===== src/rtl/afifo_pkt_pkg.sv =====
// Shared definitions for the async-FIFO packet framer (writer) and deframer (reader):
// FSM states, word tags and the trailer-word layout.
package afifo_pkt_pkg;

    typedef enum logic [1:0] {
        IDLE    = 2'd0,
        PAYLOAD = 2'd1,
        DROP    = 2'd2,
        TRAIL   = 2'd3
    } pkt_state_t;

    localparam logic TAG_PAYLOAD = 1'b0;
    localparam logic TAG_TRAILER = 1'b1;

    // Trailer layout below the tag: length in [TRL_LEN_LSB +: lwidth], truncation flag just above it.
    localparam int TRL_MAX_W   = 64;
    localparam int TRL_LEN_LSB = 0;

    function automatic int trl_trunc_pos(input int lwidth);
        return TRL_LEN_LSB + lwidth;
    endfunction

    function automatic logic [TRL_MAX_W-1:0] pkt_trailer(
        input logic [31:0] len,
        input logic        trunc,
        input int          lwidth
    );
        logic [TRL_MAX_W-1:0] word;
        word = '0;
        for (int i = 0; i < 32; i++) begin
            if (i < lwidth) begin
                word[6'(TRL_LEN_LSB + i)] = len[i];
            end
        end
        word[6'(trl_trunc_pos(lwidth))] = trunc;
        return word;
    endfunction

endpackage


===== src/rtl/afifo_pkt_writer_sat_counter.sv =====
// Saturating up-counter with asynchronous active-high reset; holds at all-ones.
module sat_counter #(
    parameter int WIDTH = 16
) (
    input  logic             clk,
    input  logic             rst,
    input  logic             inc,
    output logic [WIDTH-1:0] count
);

    logic [WIDTH-1:0] count_reg;

    always_ff @(posedge clk or posedge rst) begin
        if (rst) begin
            count_reg <= '0;
        end else if (inc && (count_reg != '1)) begin
            count_reg <= count_reg + 1'b1;
        end
    end

    assign count = count_reg;

endmodule


===== src/rtl/afifo_pkt_writer.sv =====
// Write-side packet framer for the async FIFO: copies payload words and appends a tagged
// length/truncation trailer per packet. Optional counters: define AFIFO_PKT_WRITER_STATS_EN.
module afifo_pkt_writer
    import afifo_pkt_pkg::*;
#(
    parameter int WIDTH  = 32,
    parameter int DEPTH  = 64,
    parameter int MAXLEN = 16
) (
    input  logic                       wr_clk,
    input  logic                       wr_rst,
    input  logic [WIDTH-1:0]           in_data,
    input  logic                       in_valid,
    input  logic                       in_last,
    output logic                       in_ready,
    output logic [WIDTH:0]             fifo_data,
    output logic                       fifo_req,
    input  logic                       fifo_full,
    input  logic [$clog2(DEPTH+1)-1:0] fifo_used,
    output logic [15:0]                stat_pkts,
    output logic [15:0]                stat_trunc
);

    localparam int LWIDTH = $clog2(MAXLEN + 1);
    localparam int FW     = LWIDTH + 2;

    pkt_state_t        state_reg, state_next;
    logic [LWIDTH-1:0] len_reg, len_next;
    logic              trunc_reg, trunc_next;
    logic [FW-1:0]     free;
    logic              admit;

    // Room for a worst-case packet plus its trailer, so a packet is never split by a full FIFO.
    assign free  = FW'(DEPTH) - FW'(fifo_used);
    assign admit = (free >= FW'(MAXLEN + 1));

    always_ff @(posedge wr_clk or posedge wr_rst) begin
        if (wr_rst) begin
            state_reg <= IDLE;
            len_reg   <= '0;
            trunc_reg <= 1'b0;
        end else begin
            state_reg <= state_next;
            len_reg   <= len_next;
            trunc_reg <= trunc_next;
        end
    end

    always_comb begin
        state_next = state_reg;
        len_next   = len_reg;
        trunc_next = trunc_reg;
        in_ready   = 1'b0;
        fifo_req   = 1'b0;
        fifo_data  = '0;
        case (state_reg)
            IDLE: begin
                if (in_valid && admit) begin
                    state_next = PAYLOAD;
                end
            end
            PAYLOAD: begin
                in_ready  = ~fifo_full;
                fifo_data = {TAG_PAYLOAD, in_data};
                if (in_valid && !fifo_full) begin
                    fifo_req = 1'b1;
                    len_next = len_reg + 1'b1;
                    if (in_last) begin
                        state_next = TRAIL;
                    end else if (len_reg == LWIDTH'(MAXLEN - 1)) begin
                        trunc_next = 1'b1;
                        state_next = DROP;
                    end
                end
            end
            DROP: begin
                in_ready = 1'b1;
                if (in_valid && in_last) begin
                    state_next = TRAIL;
                end
            end
            TRAIL: begin
                fifo_data = {TAG_TRAILER, WIDTH'(pkt_trailer(32'(len_reg), trunc_reg, LWIDTH))};
                if (!fifo_full) begin
                    fifo_req   = 1'b1;
                    len_next   = '0;
                    trunc_next = 1'b0;
                    state_next = IDLE;
                end
            end
            default: begin
                state_next = IDLE;
            end
        endcase
    end

`ifdef AFIFO_PKT_WRITER_STATS_EN
    logic trail_write;
    assign trail_write = (state_reg == TRAIL) && !fifo_full;

    sat_counter #(.WIDTH(16)) u_pkts (
        .clk   (wr_clk),
        .rst   (wr_rst),
        .inc   (trail_write),
        .count (stat_pkts)
    );

    sat_counter #(.WIDTH(16)) u_trunc (
        .clk   (wr_clk),
        .rst   (wr_rst),
        .inc   (trail_write && trunc_reg),
        .count (stat_trunc)
    );
`else
    assign stat_pkts  = '0;
    assign stat_trunc = '0;
`endif

endmodule


===== config.mk =====
export PLATFORM = asap7
export DESIGN_NAME = afifo_pkt_writer
export DESIGN_NICKNAME = d
export VERILOG_FILES = /design/src/rtl/afifo_pkt_pkg.sv /design/src/rtl/afifo_pkt_writer_sat_counter.sv /design/src/rtl/afifo_pkt_writer.sv
export SDC_FILE = /design/constraint.sdc
export NUM_CORES = 1
export LEC_CHECK = 0
export ABC_AREA = 1
export BUFFER_PORTS_ARGS = -buffer_cell BUFx2_ASAP7_75t_R
export CAP_MARGIN = 30
export CORE_MARGIN = 1
export CORE_UTILIZATION = 42
export CORNER = WC
export DETAILED_ROUTE_END_ITERATION = 8
export GPL_TIMING_DRIVEN = 0
export PLACE_DENSITY = 0.87
export SETUP_SLACK_MARGIN = 15.0
export SYNTH_ARGS = -nofsm -noshare
export SYNTH_HDL_FRONTEND = slang
export SYNTH_SLANG_ARGS = --single-unit

===== constraint.sdc =====
# times in ps, capacitances in fF
create_clock -name wr_clk -period 717 [get_ports wr_clk]
set_input_delay 71.7 -clock wr_clk [delete_from_list [all_inputs] [get_ports wr_clk]]
set_output_delay 71.7 -clock wr_clk [all_outputs]
set_load 5 [all_outputs]

==> impl_metrics.yaml, run 1 <==
timing:
  post-route-period-util: 0.621
  relSlewSlack: 0.668
  slew_viol_final: 0
  worst_hold_slack_ps: 36.3
  rsz0062_at_grt: "false"
  worstMarginPinSlew_ps: 106
  min_period_ps: 445
  clock.fmax_mhz: 2250
  finalHoldViolations: 0
  setup_tns_ps: 0
  setup_violations: 0
  clock_skew_ps: 2.84
clock_network:
  htree_levels: 1
  cts_inserted_buffers: 3
  clock_latency_ps: 55
  cts_tree: "built"
  cts_setup_buffers: 0
  clock_path_buffers: 2
  path_clk_slew_ps: 24
  clock_sinks: 8
  cts_resized: 0
  cts_hold_buf: 0
  cts_root_buf: "BUFx2"
layout:
  largest_reg_flops: 5
  final_common_cell: "BUFx2"
  utilization: 0.709
  drive_gt1_frac: 0.510
  nets: 309
  stdcell_count: 305
  final_cell_mix: "118 x BUFx2, 32 x TIELOx1, 29 x AND3x1, 15 x INVx1"
  antenna_cells: 0
  area_delta_synth_final_pct: 59.2
die:
  start_util: 0.445
  die_x_um: 7.95
  fp-row-count: 21
  die_y_um: 7.95
  dieArea_um2: 63.2
  core_area_um2: 33.4
  top_level_ports: 111
global_route:
  use_m3: 0.132
  grt_use_m4: 0.0396
  grt_max_degree: 11
  m2_usage: 0.148
  grt_overflow: 0
  first_global_vias: 1460
  busiest_layer: "M2"
  grt_pass1_wl_um: 598
  track_usage: 0.0754
setup_path:
  arrival_ps: 373
  crit_fanout: 10
  worst_setup_path_end_kind: "output pin"
  worstSetupPathType: "flip-flop to output pin"
  cp-start-kind: "flip-flop"
  cp.required_ps: 645
detailed_routing:
  first_pass_iters: 4
  dr.first_iter.drc_count: 44
  postRouteAntennaNets: 0
  wl_m3_um: 157
  drc: 0
  via_per_inst: 4.95
  wl_per_cell_um: 1.28
  wl_m2_um: 109
  route.m4.wl_um: 64
  num_vias: 1511
  wl_um: 389
min_path:
  hold_path.class: "input port to async pin"
power:
  total_power_uw: 147
  power_density_nw_per_um2: 6220
  ir_drop_uv: 4180
  p_leak_nw: 285
placed_design:
  portBuffers: 78
  dp_cells: 302
  gp_congestion: 0.501
  place_hpwl_um: 353
yosys:
  ys_seq_area_frac: 0.204
  syn-mean-instance-area_um2: 0.103
  synth_area_um2: 14.9
  yosys.area.top_type_share: 0.204
  synth_area_leader_cell: "DFFASRHQNx1"
  synthTopCellsByArea: "DFFASRHQNx1 20%, BUFx2 18%, AND3x1 17%"
  ys_seq_elements: 8
  yosysUniqueCellTypes: 25
  ys_warn_count: 1
  syn_inst: 144
run_status:
  status: "finished, final reports clean"
job:
  max_cap_viol_count: 0
## cells in the mapped netlist
master       number
NOR3x1            1
OAI21x1           5
AOI21x1           7
BUFx2            37
NOR2x2            1
NOR2x1            7
AND2x4            1
DFFASRHQNx1       8
TIELOx1           1
NAND2x1           3
OAI22x1           1
BUFx3             1
NAND3x1           3
BUFx6f            2
INVx1            15
AO21x1            2
INVx2             2
AND2x2            4
TIEHIx1           1
OA21x2            3
OR2x2             1
OR3x1             1
AND3x1           29
AO22x1            7
INVx3             1
## final timing paths
kind | startpoint | to | cells after the start | slack (ps)
worst max-delay path | state_reg[1] | fifo_data[1] | 5 | 272
worst min-delay path | wr_rst | trunc_reg | 2 | 36
worst max register to register | state_reg[1] | trunc_reg | 7 | 374
worst min register to register | trunc_reg | trunc_reg | 1 | 86
max in group asynchronous | wr_rst | len_reg[2] | 2 | 653
min in group wr_clk | in_last | state_reg[0] | 4 | 75
## through the flow
step           cell area [um2]  setup slack, ps
2_1_floorplan             16.5              356
3_3_place_gp              23.4              338
3_5_place_dp              23.4              336
4_1_cts                   23.6              271
5_1_grt                   23.6              255
6_report                  23.6              272
## power by group
group | leakage, nW | total [mW] | internal [mW] | switching, mW
Sequential | 18.1 | 0.0201 | 0.0159 | 0.00420
Clock | 2.83 | 0.00686 | 0.00333 | 0.00353
Combinational | 264 | 0.120 | 0.0458 | 0.0740
## worst max-delay path: stages (launching register included)
cell         delay (ps)
DFFASRHQNx1         110
INVx1                42
NOR2x1               31
BUFx3                46
AO22x1               45
BUFx2                43
## cell type report
| type | instances | area, um2 |
|---|---|---|
| Tap cell | 42 | 1.22 |
| Tie cell | 40 | 1.75 |
| Sequential cell | 8 | 3.03 |
| Multi-Input combinational cell | 76 | 7.81 |
| Buffer | 40 | 3.08 |
| Timing Repair Buffer | 78 | 5.69 |
| Inverter | 18 | 0.846 |
| Fill cell | 214 | 9.72 |
| Clock buffer | 3 | 0.219 |
## cells by family after synthesis
| group | count (synthesis) | share of synthesized area |
|---|---|---|
| DFF | 8 | 0.204 |
| AOI/OAI and AO/OA | 25 | 0.198 |
| and+or+nand+nor | 51 | 0.328 |
| buffers and inverters | 58 | 0.264 |
| other | 2 | 0.00589 |
## routing by layer
layer	part of all wire	vias up
M1	-	637
M2	0.28	664
M3	0.40	138
M4	0.16	72
M5	0.15	0
M6	0	0
M7	0	-
(Power assumes the default switching activity.)
==> run 2: changes to the inputs <==
--- a/config.mk
+++ b/config.mk
@@ -9,11 +9,11 @@
 export BUFFER_PORTS_ARGS = -buffer_cell BUFx2_ASAP7_75t_R
 export CAP_MARGIN = 30
 export CORE_MARGIN = 1
-export CORE_UTILIZATION = 42
+export CORE_UTILIZATION = 39
 export CORNER = WC
 export DETAILED_ROUTE_END_ITERATION = 8
 export GPL_TIMING_DRIVEN = 0
-export PLACE_DENSITY = 0.87
+export PLACE_DENSITY = 0.82
 export SETUP_SLACK_MARGIN = 15.0
 export SYNTH_ARGS = -nofsm -noshare
 export SYNTH_HDL_FRONTEND = slang
==> constraint.sdc (replaced) <==
# times in ps, capacitances in fF
create_clock -name wr_clk -period 410 [get_ports wr_clk]
set_input_delay 41 -clock wr_clk [delete_from_list [all_inputs] [get_ports wr_clk]]
set_output_delay 41 -clock wr_clk [all_outputs]
set_load 5 [all_outputs]
==> impl_metrics.yaml, run 2 (synthesis gave the netlist of run 1 again) <==
run_status:
  status: "finished, final reports clean"
setup_path:
  arrival_ps: 344
  cp-start-kind: "flip-flop"
  slowest_delay_ps: 93
  cp.required_ps: 369
  cpMaxStageDelayCell: "DFFASRHQNx1"
  worstSetupPathType: "flip-flop to output pin"
  cp_cell_sequence: "BUFx6f > INVx3 > BUFx3 > AND3x1 > BUFx2"
  worst_setup_path_end_kind: "output pin"
  crit_fanout: 10
layout:
  design_area_um2: 24.0
  utilization: 0.663
  nets: 311
  drive_gt1_frac: 0.521
  final_cell_mix: "115 x BUFx2, 32 x TIELOx1, 29 x AND3x1, 14 x INVx1"
  final_common_cell: "BUFx2"
  largest_reg_flops: 5
  antenna_cells: 0
  fillers: 249
  area_delta_synth_final_pct: 61.8
power:
  p_leak_nw: 291
  power_density_nw_per_um2: 10900
  ir_drop_uv: 2980
global_route:
  track_usage: 0.0687
  first_global_vias: 1356
  grt_max_degree: 11
  grt_overflow: 0
  grt_pass1_wl_um: 600
die:
  dieArea_um2: 66.8
  core_area_um2: 36.2
  start_util: 0.410
  die_y_um: 8.17
  fp-row-count: 22
  top_level_ports: 111
  die_x_um: 8.17
min_path:
  hold_path.class: "input port to async pin"
clock_network:
  clock_sinks: 8
  htree_levels: 1
  clock_latency_ps: 55
  cts_hold_buf: 0
  path_clk_slew_ps: 25
  cts_tree: "built"
  clock_path_buffers: 2
  cts_root_buf: "BUFx2"
  cts_inserted_buffers: 3
detailed_routing:
  wl_m3_um: 148
  dr.first_iter.drc_count: 20
  wl_per_cell_um: 1.27
  postRouteAntennaNets: 0
  drc: 0
  route.m4.wl_um: 68
  first_pass_iters: 2
  wl_um: 393
  num_vias: 1528
  via_per_inst: 4.94
  wl_m2_um: 130
timing:
  worstMarginPinSlew_ps: 104
  setup_violations: 0
  setup_tns_ps: 0
  rsz0062_at_grt: "true"
  worst_hold_slack_ps: 5.41
  post-route-period-util: 0.938
  finalHoldViolations: 0
  min_period_ps: 385
  clock_skew_ps: 3.72
  slew_viol_final: 0
  clock.fmax_mhz: 2600
  relSlewSlack: 0.674
placed_design:
  dpl_cell_area_um2: 23.5
  place_hpwl_um: 356
  gp_congestion: 0.498
  portBuffers: 78
job:
  max_cap_viol_count: 0
[run 2: cell count changes in the layout (fill, tap and decap cells not counted), sizes merged]
cell,before,now
BUF,121,123
[run 2: per-stage QoR]
stage	power (mW)	worst slack (ps)	cells
after floorplan	0.198	72.2	182
after global placement	0.245	60.5	304
after detailed placement	0.246	57.9	304
after CTS	0.259	7.45	308
after global routing	0.273	14.9	309
final	0.263	25.3	309
[run 2: metal layers]
layer	vias up	share of wire	global-route usage
M4	54	0.17	0.0409
M7	-	0	0
M3	145	0.38	0.118
M5	0	0.12	0.0422
M6	0	0	0
M1	641	-	-
M2	688	0.33	0.142
[run 2: what timing repair did]
item,in CTS,in global routing
setup buffers,1,1
resized for setup,1,8
setup endpoints to repair,26,27
[run 2: final cells by class]
cell class                      instances  area (um2)  area share
Tie cell                               40        1.75      0.0728
Timing Repair Buffer                   80        5.83       0.243
Multi-Input combinational cell         76        7.87       0.327
Clock buffer                            3       0.219     0.00910
Tap cell                               44        1.28      0.0534
Inverter                               18       0.875      0.0364
Sequential cell                         8        3.03       0.126
Buffer                                 40        3.18       0.132
[run 2: worst paths after layout]
check,startpoint,endpoint,slack [ps],cells after the start
min reg2reg,trunc_reg,trunc_reg,84,1
min in group wr_clk,in_last,state_reg[0],43,4
max in group asynchronous,wr_rst,len_reg[2],375,2
min,wr_rst,len_reg[3],5,2
max,state_reg[0],fifo_data[16],25,5
max reg2reg,state_reg[1],trunc_reg,67,9
[run 2: where the power goes]
group | internal (mW) | switching, mW
clock network | 0.00582 | 0.00607
logic | 0.0847 | 0.131
registers | 0.0278 | 0.00696
total | 0.118 | 0.145
[run 2: worst max-delay path, delay by kind of cell, from the launching register on]
family | cells | cell delay [ps]
buffers and inverters | 4 | 153
DFF | 1 | 93
and+or+nand+nor | 1 | 40
==> run 3: changes to the inputs <==
--- a/config.mk
+++ b/config.mk
@@ -14,6 +14,7 @@
 export DETAILED_ROUTE_END_ITERATION = 8
 export GPL_TIMING_DRIVEN = 0
 export PLACE_DENSITY = 0.82
+export RECOVER_POWER = 25
 export SETUP_SLACK_MARGIN = 15.0
 export SYNTH_ARGS = -nofsm -noshare
 export SYNTH_HDL_FRONTEND = slang
==> impl_metrics.yaml, run 3 (synthesis gave the netlist of run 1 again) <==
die:
  fp-row-count: 22
  die_x_um: 8.17
  dieArea_um2: 66.8
  top_level_ports: 111
  core_area_um2: 36.2
  die_y_um: 8.17
  start_util: 0.410
timing:
  relSlewSlack: 0.672
  clock_skew_ps: 3.44
  finalHoldViolations: 0
  setup_tns_ps: 0
  min_period_ps: 386
  worstMarginPinSlew_ps: 105
  slew_viol_final: 0
  rsz0062_at_grt: "true"
  clock.fmax_mhz: 2590
  setup_violations: 0
  post-route-period-util: 0.941
setup_path:
  critPathBufInv: 4
  slowest_delay_ps: 107
  crit_path_frequent_cell: "BUFx2"
  cp.required_ps: 369
  cp-start-kind: "flip-flop"
  cp_cell_sequence: "INVx2 > BUFx2 > OA21x2 > BUFx2 > BUFx2"
  arrival_ps: 345
  cpMaxStageDelayCell: "DFFASRHQNx1"
  worstSetupPathType: "flip-flop to output pin"
  crit_family: "buffers and inverters"
  regToRegEndpoint: "trunc_reg"
  worst_setup_path_end_kind: "output pin"
  r2r_cells: 9
  ff2ff_setup_slack_ps: 50
  crit_fanout: 6
  reg2reg_from: "state_reg[1]"
layout:
  area_delta_synth_final_pct: 61.3
  largest_reg_flops: 5
  seq_area_um2: 3.03
  fillers: 250
  final_cell_mix: "116 x BUFx2, 32 x TIELOx1, 29 x AND3x1, 14 x INVx1"
  multi_input_area_um2: 7.87
  utilization: 0.661
  nets: 311
  drive_gt1_frac: 0.521
  final_common_cell: "BUFx2"
  antenna_cells: 0
detailed_routing:
  num_vias: 1513
  postRouteAntennaNets: 0
  via_per_inst: 4.90
  first_pass_iters: 3
  route.m4.wl_um: 67
  dr.first_iter.drc_count: 24
  wl_m2_um: 130
  drc: 0
  wl_um: 392
  wl_per_cell_um: 1.27
  wl_m3_um: 147
clock_network:
  cts_tree: "built"
  path_clk_slew_ps: 25
  cts_hold_buf: 0
  cts_root_buf: "BUFx2"
  cts_inserted_buffers: 3
  clock_path_buffers: 2
  clock_latency_ps: 54
  clock_sinks: 8
  htree_levels: 1
global_route:
  grt_pass1_wl_um: 600
  grt_max_degree: 11
  grt_overflow: 0
  first_global_vias: 1356
  track_usage: 0.0687
power:
  ir_drop_uv: 2970
  p_sw_uw: 144
  pwr-share-comb: 0.822
  p_leak_nw: 289
  power_density_nw_per_um2: 10900
  power.internal_uw: 118
  clkPwrFrac: 0.045
  sw_frac_of_total: 0.550
  p_seq_frac: 0.133
run_status:
  status: "finished, final reports clean"
min_path:
  hold_path.class: "input port to async pin"
placed_design:
  portBuffers: 78
  gp_congestion: 0.498
  place_hpwl_um: 356
job:
  max_cap_viol_count: 0
-- run 3: power groups by stage --
stage | Clock [mW] | Combinational, mW | Sequential (mW)
after CTS | 0.0122 | 0.212 | 0.0348
after detailed placement | 0 | 0.210 | 0.0355
after global routing | 0.0128 | 0.224 | 0.0354
final | 0.0118 | 0.215 | 0.0348
after floorplan | 0 | 0.163 | 0.0349
after global placement | 0 | 0.210 | 0.0354
-- run 3: worst max-delay path by stage --
stage,start,endpoint,depth (start not counted)
after CTS,state_reg[0],fifo_data[23],5
final,state_reg[1],fifo_req,5
after floorplan,state_reg[1],trunc_reg,8
after global placement,state_reg[1],fifo_data[0],5
after detailed placement,state_reg[1],fifo_data[2],5
after global routing,state_reg[1],fifo_req,5
-- run 3: area by class of cell --
type	instances	area share
Buffer	40	0.130
Clock buffer	3	0.00912
Inverter	18	0.0365
Multi-Input combinational cell	76	0.328
Sequential cell	8	0.127
Tap cell	44	0.0535
Tie cell	40	0.0730
Timing Repair Buffer	80	0.243
-- run 3: what timing repair did --
action                     in CTS  in global routing
setup endpoints to repair      26                 27
resized for setup               1                  8
cloned                          0                  0
setup buffers                   1                  1
-- run 3: metrics by stage --
stage | setup WS [ps] | hold slack (ps) | instances | area, um2 | total power, mW
after CTS | 7.45 | 6.54 | 308 | 23.8 | 0.259
final | 24.3 | 6.10 | 309 | 24.0 | 0.262
after global placement | 60.5 | 74.2 | 304 | 23.5 | 0.245
after global routing | 11.7 | 9.55 | 309 | 24.0 | 0.272
after detailed placement | 57.9 | 72.7 | 304 | 23.5 | 0.246
after floorplan | 72.2 | 39.0 | 182 | 16.5 | 0.198
-- run 3: metal layers --
layer,part of all wire,vias up,track usage
M7,0,-,0
M6,0,0,0
M5,0.12,0,0.0422
M4,0.17,54,0.0409
M3,0.38,140,0.118
M2,0.33,678,0.142
M1,-,641,-
